**config.mk**
```make
export PLATFORM = ihp-sg13g2
export DESIGN_NAME = fec_encoder_scheduler
export DESIGN_NICKNAME = d
export VERILOG_FILES = /design/src/rtl/encoder_fec_pkg.sv /design/src/rtl/fec_encoder_scheduler_rr_arbiter.sv /design/src/rtl/fec_encoder_scheduler.sv
export SDC_FILE = /design/constraint.sdc
export NUM_CORES = 1
export LEC_CHECK = 0
export BUFFER_PORTS_ARGS = -buffer_cell sg13g2_buf_4
export CAP_MARGIN = 20
export CELL_PAD_IN_SITES_DETAIL_PLACEMENT = 0
export CELL_PAD_IN_SITES_GLOBAL_PLACEMENT = 1
export CORE_MARGIN = 20
export CORE_UTILIZATION = 40
export DETAILED_ROUTE_END_ITERATION = 7
export PLACE_DENSITY_LB_ADDON = 0.1
export SKIP_LAST_GASP = 1
export SLEW_MARGIN = 20
export SYNTH_ARGS = -nofsm -noshare
export SYNTH_HDL_FRONTEND = slang
export SYNTH_SLANG_ARGS = --single-unit
```
**constraint.sdc**
```tcl
create_clock -name clk -period 1.7 [get_ports clk]
set_input_delay 0.34 -clock clk [delete_from_list [all_inputs] [get_ports clk]]
set_output_delay 0.34 -clock clk [all_outputs]
set_load 0.01 [all_outputs]
```
**src/rtl/encoder_fec_pkg.sv**
```systemverilog
`default_nettype none
// ============================================================================
// Package  : encoder_fec_pkg
// Brief    : Shared types and widths for the FEC encoder scheduler slice.
// Revision : 1.0 - initial release
// ============================================================================
package encoder_fec_pkg;

    localparam int MSG_W = 8;
    localparam int ENC_W = 16;

    typedef logic [MSG_W-1:0] message_data_t;
    typedef logic [ENC_W-1:0] encoded_message_data_t;

    typedef enum logic [1:0] {
        IDLE  = 2'd0,
        ISSUE = 2'd1,
        WAIT  = 2'd2,
        RESP  = 2'd3
    } sched_state_t;

    // Index width for n clients; a single client still gets a 1-bit id.
    function automatic int id_width(input int n);
        return (n > 1) ? $clog2(n) : 1;
    endfunction

endpackage
`default_nettype wire

```
**src/rtl/fec_encoder_scheduler_rr_arbiter.sv**
```systemverilog
`default_nettype none
// ============================================================================
// Module   : rr_arbiter
// Brief    : Round-robin arbiter, combinational grant, registered pointer.
// Revision : 1.0 - initial release
// ============================================================================
module rr_arbiter
    import encoder_fec_pkg::*;
#(
    parameter int NUM_REQ = 4,
    localparam int ID_W = id_width(NUM_REQ)
) (
    input  logic               clk,
    input  logic               rst,
    input  logic [NUM_REQ-1:0] i_req,
    input  logic               i_advance,
    output logic [NUM_REQ-1:0] o_grant,
    output logic [ID_W-1:0]    o_grant_idx,
    output logic               o_grant_valid
);

    logic [ID_W-1:0] r_ptr;
    logic [ID_W-1:0] w_cand [NUM_REQ];
    logic [ID_W-1:0] w_next_ptr;

    // Candidate k is the client k positions after the pointer, wrapped once.
    generate
        for (genvar k = 0; k < NUM_REQ; k++) begin : g_cand
            logic [ID_W:0] w_sum;
            assign w_sum     = {1'b0, r_ptr} + (ID_W+1)'(k);
            assign w_cand[k] = (w_sum >= (ID_W+1)'(NUM_REQ))
                             ? ID_W'(w_sum - (ID_W+1)'(NUM_REQ))
                             : ID_W'(w_sum);
        end
    endgenerate

    always_comb begin
        o_grant_valid = 1'b0;
        o_grant_idx   = '0;
        for (int k = NUM_REQ - 1; k >= 0; k--) begin
            if (i_req[w_cand[k]]) begin
                o_grant_valid = 1'b1;
                o_grant_idx   = w_cand[k];
            end
        end
        o_grant = o_grant_valid ? (NUM_REQ'(1) << o_grant_idx) : '0;
    end

    assign w_next_ptr = (o_grant_idx == ID_W'(NUM_REQ - 1)) ? '0 : o_grant_idx + ID_W'(1);

    always_ff @(posedge clk) begin
        if (rst) begin
            r_ptr <= '0;
        end else if (i_advance && o_grant_valid) begin
            r_ptr <= w_next_ptr;
        end
    end

endmodule
`default_nettype wire

```
**src/rtl/fec_encoder_scheduler.sv**
```systemverilog
`default_nettype none
// ============================================================================
// Module   : fec_encoder_scheduler
// Brief    : Round-robin sharing of one FEC encoder among NUM_REQ clients.
//            The encoder's own reset is active-low and is driven with ~rst.
// Revision : 1.0 - initial release
// ============================================================================
module fec_encoder_scheduler
    import encoder_fec_pkg::*;
#(
    parameter int NUM_REQ     = 4,
    parameter int TIMEOUT_CYC = 4,
    localparam int ID_W = id_width(NUM_REQ)
) (
    input  logic                     clk,
    input  logic                     rst,
    input  logic [NUM_REQ-1:0]       cli_valid,
    input  logic [NUM_REQ*MSG_W-1:0] cli_data,
    output logic [NUM_REQ-1:0]       cli_ready,
    output logic                     enc_en,
    output logic                     enc_req,
    output logic [MSG_W-1:0]         enc_data_in,
    input  logic                     enc_ack,
    input  logic [ENC_W-1:0]         enc_data_out,
    output logic                     out_valid,
    input  logic                     out_ready,
    output logic [ENC_W-1:0]         out_data,
    output logic [ID_W-1:0]          out_id,
    output logic                     timeout_err,
    output logic                     busy
);

    localparam logic [1:0] c_ST_IDLE  = IDLE;
    localparam logic [1:0] c_ST_ISSUE = ISSUE;
    localparam logic [1:0] c_ST_WAIT  = WAIT;
    localparam logic [1:0] c_ST_RESP  = RESP;

    localparam int c_CNT_W = (TIMEOUT_CYC > 1) ? $clog2(TIMEOUT_CYC) : 1;
    localparam logic [c_CNT_W-1:0] c_CNT_LAST = c_CNT_W'(TIMEOUT_CYC - 1);

    logic [1:0]            r_state;
    message_data_t         r_msg;
    logic [ID_W-1:0]       r_id;
    encoded_message_data_t r_out_data;
    logic [c_CNT_W-1:0]    r_cnt;
    logic                  r_timeout_err;

    logic [NUM_REQ-1:0]    w_grant;
    logic [ID_W-1:0]       w_grant_idx;
    logic                  w_grant_valid;
    logic                  w_idle;
    message_data_t         w_cli_msg [NUM_REQ];

    generate
        for (genvar i = 0; i < NUM_REQ; i++) begin : g_cli_msg
            assign w_cli_msg[i] = cli_data[MSG_W*i +: MSG_W];
        end
    endgenerate

    assign w_idle = (r_state == c_ST_IDLE);

    rr_arbiter #(
        .NUM_REQ (NUM_REQ)
    ) u_rr_arbiter (
        .clk           (clk),
        .rst           (rst),
        .i_req         (cli_valid),
        .i_advance     (w_idle),
        .o_grant       (w_grant),
        .o_grant_idx   (w_grant_idx),
        .o_grant_valid (w_grant_valid)
    );

    always_ff @(posedge clk) begin
        if (rst) begin
            r_state       <= c_ST_IDLE;
            r_msg         <= '0;
            r_id          <= '0;
            r_out_data    <= '0;
            r_cnt         <= '0;
            r_timeout_err <= 1'b0;
        end else begin
            r_timeout_err <= 1'b0;
            case (r_state)
                c_ST_IDLE: begin
                    if (w_grant_valid) begin
                        r_msg   <= w_cli_msg[w_grant_idx];
                        r_id    <= w_grant_idx;
                        r_state <= c_ST_ISSUE;
                    end
                end
                c_ST_ISSUE: begin
                    r_cnt   <= '0;
                    r_state <= c_ST_WAIT;
                end
                c_ST_WAIT: begin
                    // An ack on the last allowed cycle still beats the timeout.
                    if (enc_ack) begin
                        r_out_data <= enc_data_out;
                        r_state    <= c_ST_RESP;
                    end else if (r_cnt == c_CNT_LAST) begin
                        r_timeout_err <= 1'b1;
                        r_state       <= c_ST_IDLE;
                    end else begin
                        r_cnt <= r_cnt + c_CNT_W'(1);
                    end
                end
                c_ST_RESP: begin
                    if (out_ready) begin
                        r_state <= c_ST_IDLE;
                    end
                end
                default: r_state <= c_ST_IDLE;
            endcase
        end
    end

    assign cli_ready   = (w_idle && !rst) ? w_grant : '0;
    assign enc_en      = (r_state == c_ST_ISSUE);
    assign enc_req     = (r_state == c_ST_ISSUE);
    assign enc_data_in = (r_state == c_ST_ISSUE) ? r_msg : '0;
    assign out_valid   = (r_state == c_ST_RESP);
    assign out_data    = r_out_data;
    assign out_id      = r_id;
    assign timeout_err = r_timeout_err;
    assign busy        = !w_idle;

endmodule
`default_nettype wire

```
=== Word-level counts from Yosys, hierarchy flattened ===
Cells that the tools add are included.

* $add $sub $neg: 9
* $mul: 0
* Div/mod/pow operators: 0
* $lt $le $gt $ge: 9
* Eq/ne operators: 10
* Shifts and indexed selects: 1
* Multiplexer cells: 36
* Bitwise gates (word level): 2
* Reduce and logical (&&, ||, !) cells: 11

{| class="wikitable"
|+ Operator list
! operator !! count
|-
| two-way mux 2 bit || 15
|-
| two-way mux 8 bit || 3
|-
| binary-select mux 8 bit (select 2 bit) || 1
|-
| >= comparator 3 bit (second input constant) || 4
|-
| < comparator 2 x 3 -> 1 bit (second input constant) || 4
|-
| two-way mux 1 bit || 9
|-
| binary-select mux 1 bit (select 2 bit) || 4
|-
| equality test 2 bit (second input constant) || 4
|-
| two-way mux 4 bit || 2
|-
| case mux 2 bit (4 select lines) || 1
|-
| subtractor 2 x 1 -> 2 bit (second input constant) || 4
|-
| adder 2 x 2 -> 3 bit (second input constant) || 2
|-
| inequality test 2 bit (second input constant) || 3
|-
| AND reduction 3 bit || 2
|-
| adder 2 x 1 -> 2 bit (second input constant) || 2
|-
| case mux 2 bit (2 select lines) || 1
|-
| AND reduction 2 bit || 2
|-
| left shift 1 x 2 -> 4 bit (first input constant) || 1
|-
| adder 2 x 1 -> 3 bit (second input constant) || 1
|-
| >= comparator 2 x 3 -> 1 bit (second input constant) || 1
|-
| inequality test 3 bit (second input constant) || 1
|-
| inverter 2 -> 3 bit || 1
|-
| OR reduction 3 bit || 1
|-
| equality test 2 x 1 -> 1 bit (second input constant) || 1
|-
| other kinds (6) || 8
|}

* Register bits: 33
* Bits in latches: 0
* RAM bits: 0
* Memory bits (read-only): 0
* Memories kept: 0

=== Logic depth before layout (Yosys ltp) ===
Gate-level depths: netlist of run 1.

* Depth after elaboration: 13
* Depth in mapped cells: 7
* Depth with buffers taken out: 5

=== Hierarchy ===
A second synthesis of run 1 with hierarchy kept.

* Cells, all modules: 187
* Area, all modules: 3490.9 um^2

{| class="wikitable"
|+ By module, submodules not included
! module !! instances !! cells each !! area each (um^2) !! seq. area each (um^2)
|-
| fec_encoder_scheduler || 1 || 155 || 3115.3 || 1518.7
|-
| rr_arbiter || 1 || 32 || 375.6 || 98.0
|}

=== Least setup slack after synthesis of run 1 ===
Ideal clock, no wire load.

* Path type: input to output
* Start: input rst
* End: output cli_ready[1]
* Data arrival time: 1.052 ns
* Slack: 0.308 ns
* Stages: 6
* Cells stage by stage: buf_2 inv_2 nand3_1 buf_4 nor4_2 and2_1

* Longest elaborated chain between the ends: 3

{| class="wikitable"
|+ Ends and longest elaborated chain
! element !! RTL line !! RTL
|-
| start, declared || fec_encoder_scheduler.sv:16 || <nowiki>input logic rst,</nowiki>
|-
| zero test 1 bit || fec_encoder_scheduler.sv:118 || <nowiki>assign cli_ready = (w_idle && !rst) ? w_grant : '0;</nowiki>
|-
| logical AND 1 bit || fec_encoder_scheduler.sv:118 ||
|-
| two-way mux 4 bit || fec_encoder_scheduler.sv:118 ||
|-
| end, declared || fec_encoder_scheduler.sv:19 || <nowiki>output logic [NUM_REQ-1:0] cli_ready,</nowiki>
|}

Every way passes these cells.

=== Worst setup path after layout of run 1 ===
* Start: register u_rr_arbiter.r_ptr[0]
* End: output cli_ready[2]

* Longest elaborated chain between the ends: 12
* Elaborated cells on any way between the ends: 34
* Those cells by class: add/sub: 7; order compare: 4; shift: 1; mux: 22

{| class="wikitable"
|+ Ends and longest elaborated chain
! element !! RTL line !! RTL
|-
| start, declared || fec_encoder_scheduler_rr_arbiter.sv:22 || <nowiki>logic [ID_W-1:0] r_ptr;</nowiki>
|-
| start signal, assigned || fec_encoder_scheduler_rr_arbiter.sv:55 || <nowiki>r_ptr <= w_next_ptr;</nowiki>
|-
| adder 2 x 2 -> 3 bit || fec_encoder_scheduler_rr_arbiter.sv:30 || <nowiki>assign w_sum = {1'b0, r_ptr} + (ID_W+1)'(k);</nowiki>
|-
| >= comparator 3 bit or subtractor 2 x 1 -> 2 bit (tied branches) || fec_encoder_scheduler_rr_arbiter.sv:31, fec_encoder_scheduler_rr_arbiter.sv:32 ||
|-
| two-way mux 2 bit || fec_encoder_scheduler_rr_arbiter.sv:32 || <nowiki>? ID_W'(w_sum - (ID_W+1)'(NUM_REQ))</nowiki>
|-
| binary-select mux 1 bit (select 2 bit) || fec_encoder_scheduler_rr_arbiter.sv:41 || <nowiki>if (i_req[w_cand[k]]) begin</nowiki>
|-
| two-way mux 1 bit (not written as such) || fec_encoder_scheduler_rr_arbiter.sv:41 ||
|-
| two-way mux 2 bit (4 in series) || fec_encoder_scheduler_rr_arbiter.sv:41 ||
|-
| left shift 1 x 2 -> 4 bit || fec_encoder_scheduler_rr_arbiter.sv:46 || <nowiki>o_grant = o_grant_valid ? (NUM_REQ'(1) << o_grant_idx) : '0;</nowiki>
|-
| two-way mux 4 bit (*) || fec_encoder_scheduler_rr_arbiter.sv:46 ||
|-
| two-way mux 4 bit (*) || fec_encoder_scheduler.sv:118 ||
|}

Every way passes the cells marked *; elsewhere a longest branch is shown, timed or not. The select of a mux whose other input is x is not followed.

==> results.cfg, run 1 <==
[logic_synthesis]
synth.largest_area_cell = dfrbpq_1
synth.most_common_cell = nand2_1
synth_top_cell_area_share_pct = 44.04
yosys-top-cells-area = dfrbpq_1 (44%), nand2_1 (8.7%), a21oi_1 (7.9%)
synth.distinct_cells = 27
yosys-top-cells-count = nand2_1 (44), dfrbpq_1 (33), a21oi_1 (32)
synth_area_per_cell_um2 = 14.28
syn_area_um2 = 3671
syn-instance-count = 257
synth_ff_type = dfrbpq_1
yosysSeqAreaShare_pct = 44.04
yosysWarnings = 1
ys_ff_latch = 33

[timing]
rsz0062_at_grt = no
finalSetupTns_ns = 0
drv_fanout = 0
fmax_mhz = 635.5
fin_crit_ns = 1.574
finalSetupViolCount = 0
clock_skew_ns = 0.004607
relSlewSlack_pct = 86.75
drv_slew = 0
hold_viol_final = 0
tightest_slew_ns = 0.3323
final.period_utilization_pct = 92.56

[clocking]
clock_latency_ns = 0.22
root_buffer = buf_4
clock_path_buffers = 2
clk_pin_slew_ns = 0.04
cts.sinks = 33
h-tree-depth = 3
hold_buffers = 0
cts_tree = built
numCtsBuffers = 9

[layout]
regArea_um2 = 1618
drive_gt1_share_pct = 26.43
diodes = 0
final.fill_count = 520
syn_to_final_growth_pct = 46.42
multi_input_area_um2 = 1765
instances_no_fill = 401
fin_nets = 452

[routing]
routed_wl_um = 8591
wire_per_inst_um = 21.42
drt_iter0_markers = 85
vias_per_cell = 5.227
ant_nets = 0
vias = 2096
drc = 0
first_pass_iters = 4

[die]
die_w_um = 135.8
io_pins = 91
taps = 0
core_area_um2 = 8666
initial_core_util_pct = 42.36
die-area_um2 = 18440
die_y_um = 135.8
rows = 24

[placement]
dp_hpwl_um = 7350
gp_congestion = 0.5529
place_inst = 385
port-buffer-count = 90

[setup_path]
r2r_cells = 7
crit_type = reg -> out
cp.required_ns = 1.36
cp_max_fo = 7
critical_path_arrival_ns = 1.23
cp-start-kind = register
worstSetupEndpointType = output pin

[grt]
grt-ovfl-total = 0
grt_first_pass_wirelength_um = 13430
grt_pass1_vias = 2179
grt_max_degree = 9
antenna_found_initial = 0
track_usage_pct = 6.698

[power]
leakage_uw = 0.2303
p_per_area_nw_per_um2 = 406.0
peakVddDrop_mv = 3.104

[job]
maxCapViolCount = 0

[min_path]
whs_path_depth = 3
hold_class = in -> reg

[outcome]
outcome = finished, final reports clean
[repair_timing]
action / in CTS / in global routing
setup buffers: 0 / 0
gates resized for setup: 0 / 1
setup endpoints to repair: 0 / 1
[path summary, 6_finish.rpt]
check,start,endpoint,slack [ns]
worst min register to register,out_data[6]$_SDFFE_PP0P_,out_data[6]$_SDFFE_PP0P_,0.30
worst max-delay path,u_rr_arbiter.r_ptr[0]$_SDFFE_PP0P_,cli_ready[2],0.13
worst min-delay path,enc_data_out[2],out_data[2]$_SDFFE_PP0P_,0.28
worst max register to register,u_rr_arbiter.r_ptr[1]$_SDFFE_PP0P_,r_msg[6]$_SDFFE_PP0P_,0.37
[layout by cell type (no fill, tap or decap), drive strengths merged, types with 2 or more instances in the layout]
cell type  synthesis  layout
tiehi              1      33
nor3               5       5
nand3             20      20
dfrbpq            33      33
a21oi             33      33
nor2               5       5
nor2b              6       6
o21ai             19      19
a221oi            11      11
nor4               2       2
nand2b             7       7
buf               18     123
nand3b             8       8
inv               18      25
nand2             44      44
and2              15      15
and3               8       8
a22oi              2       2
[power breakdown]
| group | switching [µW] | internal, µW |
|---|---|---|
| combinational | 279 | 268 |
| clock | 195 | 206 |
| sequential | 47.7 | 1190 |
[worst max-delay path, stage by stage (launching register included)]
cell	delay, ns
dfrbpq_1	0.25
nand2b_1	0.14
a21oi_1	0.11
nor3_1	0.29
nor4_1	0.11
buf_4	0.10
[registers in the layout, indices dropped and copies added (netlist names)]
register            flops
out_data               16
out_id                  2
r_cnt                   2
r_msg                   8
r_state                 2
timeout_err             1
u_rr_arbiter.r_ptr      2
[metal layers]
metal / up-vias / track usage, % / wire [µm]
Metal1: 1162 / - / -
Metal2: 889 / 17.05 / 4379
Metal3: 45 / 10.53 / 4005
Metal4: 0 / 0 / 206
Metal5: - / 0 / 0
[cells by family (layout without fill, tap and decap cells)]
kind of cell,count (synthesis),in the layout,synth area share [%]
DFF,33,33,44.04
AOI/OAI and AO/OA,65,65,17.94
and+or+nand+nor,121,121,29.76
xor gates and xnor gates,1,1,0.3955
other,1,33,0.1977
buffers and inverters,36,148,7.662
[final cells by class]
cell class	instances	share of cell area, %
multi-input combinational	187	32.85
timing repair buffer	114	27.58
clock buffer	9	2.431
inverter	18	1.857
sequential	33	30.11
tie	33	4.456
clock inverter	7	0.7090
[per-stage QoR]
step	setup slack, ns	util (%)	hold WS (ns)	area [µm²]	total power, µW
final	0.1264	62.02	0.2845	5374	2182
after CTS	0.07098	62.00	0.2758	5372	2196
after floorplan	0.3084	-	0.2978	3903	1566
after global placement	0.2462	60.05	0.2886	5204	1784
after global routing	0.01269	62.02	0.2676	5374	2302
after detailed placement	0.2102	60.05	0.2936	5204	1795
(Power assumes the default switching activity.)
==> run 2, diff against run 1 <==
--- a/config.mk
+++ b/config.mk
@@ -10,7 +10,7 @@
 export CELL_PAD_IN_SITES_DETAIL_PLACEMENT = 0
 export CELL_PAD_IN_SITES_GLOBAL_PLACEMENT = 1
 export CORE_MARGIN = 20
-export CORE_UTILIZATION = 40
+export CORE_UTILIZATION = 37
 export DETAILED_ROUTE_END_ITERATION = 7
 export PLACE_DENSITY_LB_ADDON = 0.1
 export SKIP_LAST_GASP = 1
==> constraint.sdc (replaced) <==
create_clock -name clk -period 1.8 [get_ports clk]
set_input_delay 0.36 -clock clk [delete_from_list [all_inputs] [get_ports clk]]
set_output_delay 0.36 -clock clk [all_outputs]
set_load 0.01 [all_outputs]
==> run 2 against run 1 <==
  * Worst setup slack improved by 0.091 ns
  * Sequential cell count unchanged
  * Global-route usage shrank 0.14 points
  * Critical path depth stayed put
==> results.cfg, run 2 (synthesis gave the netlist of run 1 again) <==
[placement]
dp_slack_ns = 0.2781
place_inst = 383
place_area_um2 = 5187
port-buffer-count = 90
gp_congestion = 0.5470
dp_hpwl_um = 7705

[timing]
rsz0062_at_grt = no
tightest_slew_ns = 0.2194
final.period_utilization_pct = 87.91
finalSetupViolCount = 0
fin_crit_ns = 1.582
hold_viol_final = 0
finalSetupTns_ns = 0
drv_slew = 0
fmax_mhz = 632.0
setup_ws_ns = 0.2177
drv_fanout = 0
relSlewSlack_pct = 91.25
clock_skew_ns = 0.002093

[layout]
largest_reg_flops = 16
fin_nets = 450
mostFrequentLayoutCells = buf_4 (99), nand2_1 (44), dfrbpq_1 (33), tiehi (33), a21oi_1 (32)
drive_gt1_share_pct = 26.07
diodes = 0
instances_no_fill = 399
final_area_um2 = 5356
layout_commonest_cell = buf_4
syn_to_final_growth_pct = 45.92

[setup_path]
cp_max_fo = 8
worstPathCellList = nor2b_1, a22oi_1, nand2_1, nor4_1, buf_4
cp-start-kind = register
cpMaxStageDelayCell = dfrbpq_1
worst_path_largest_cell_delay_ns = 0.24
path_buf_inv = 1
crit_type = reg -> out
critical_path_arrival_ns = 1.22
cp.required_ns = 1.44
worstSetupEndpointType = output pin
critPathTopFamily = simple AND/OR/NAND/NOR gates

[power]
p_sw_share_pct = 24.20
peakVddDrop_mv = 2.749
p_sw_uw = 499.3
internal_power_uw = 1563
comb_power_share_pct = 25.3
pwr-share-seq_pct = 56.4
leakage_uw = 0.2814
power_frac_clock_pct = 18.3
p_per_area_nw_per_um2 = 385.2

[clocking]
clock_latency_ns = 0.22
post-cts-setup-buffers = 0
cts_tree = built
clock_path_buffers = 2
numCtsBuffers = 9
h-tree-depth = 3
clk_pin_slew_ns = 0.04
root_buffer = buf_4
cts.sinks = 33
hold_buffers = 0
post_cts_resized = 0

[die]
taps = 0
die-area_um2 = 19490
die_y_um = 139.6
core_area_um2 = 9390
rows = 25
initial_core_util_pct = 39.09
io_pins = 91
die_w_um = 139.6

[grt]
track_usage_pct = 6.557
grt_max_degree = 9
grt_pass1_vias = 2240
grt_busiest_layer = Metal2
grt-ovfl-total = 0
grtUsagemetal4_pct = 0
use_metal2_pct = 15.66
antenna_found_initial = 0
grtUsagemetal3_pct = 11.11
grt_first_pass_wirelength_um = 14000

[routing]
vias = 2061
wire_per_inst_um = 22.69
routed_wl_um = 9053
vias_per_cell = 5.165
drc = 0
drt_iter0_markers = 138
first_pass_iters = 4
dr_wl_metal4_um = 118
route.metal3.wl_um = 4382
ant_nets = 0
wirelength_metal2_um = 4552

[job]
maxCapViolCount = 0

[min_path]
hold_class = in -> reg

[outcome]
outcome = finished, final reports clean
run 2: cell count changes in the layout (fill, tap and decap cells not counted):
cell and change:
buf_1 -1, dfrbpq_2 -1, buf_2 -1, dfrbpq_1 +1
run 2: path summary, 6_finish.rpt:
check	from	endpoint	slack (ns)	depth (start not counted)
hold / removal	rst	out_id[1]$_SDFFE_PP0P_	0.29	2
hold reg to reg	out_data[3]$_SDFFE_PP0P_	out_data[3]$_SDFFE_PP0P_	0.30	2
setup / recovery	u_rr_arbiter.r_ptr[1]$_SDFFE_PP0P_	cli_ready[2]	0.22	5
setup reg to reg	u_rr_arbiter.r_ptr[1]$_SDFFE_PP0P_	r_msg[6]$_SDFFE_PP0P_	0.42	7
run 2: layout make-up:
class | instances | area, µm²
tie cells | 33 | 239.5
clock buffers | 9 | 130.6
multi-input cells | 187 | 1765
repair buffers | 112 | 1466
flip-flops and latches | 33 | 1617
inverters | 18 | 99.79
fillers | 553 | 4033
clock inverters | 7 | 38.10
run 2: power groups by stage:
stage | logic (µW) | registers, µW | clock network, µW
after detailed placement | 524 | 1180 | 0
after floorplan | 312 | 1170 | 0
after CTS | 526 | 1170 | 393
after global routing | 578 | 1170 | 421
after global placement | 519 | 1170 | 0
final | 521 | 1160 | 378
run 2: stage by stage:
step,util [%],hold slack (ns),power [µW]
6_report,57.04,0.2869,2063
5_1_grt,57.04,0.2731,2171
4_1_cts,57.04,0.2740,2084
3_5_place_dp,55.25,0.2921,1701
3_3_place_gp,55.25,0.2889,1693
2_1_floorplan,-,0.2978,1479
run 2: layer usage:
layer	part of all wire, %	up-vias
Metal5	0	-
Metal2	50	890
Metal1	-	1152
Metal4	1.3	0
Metal3	48	19
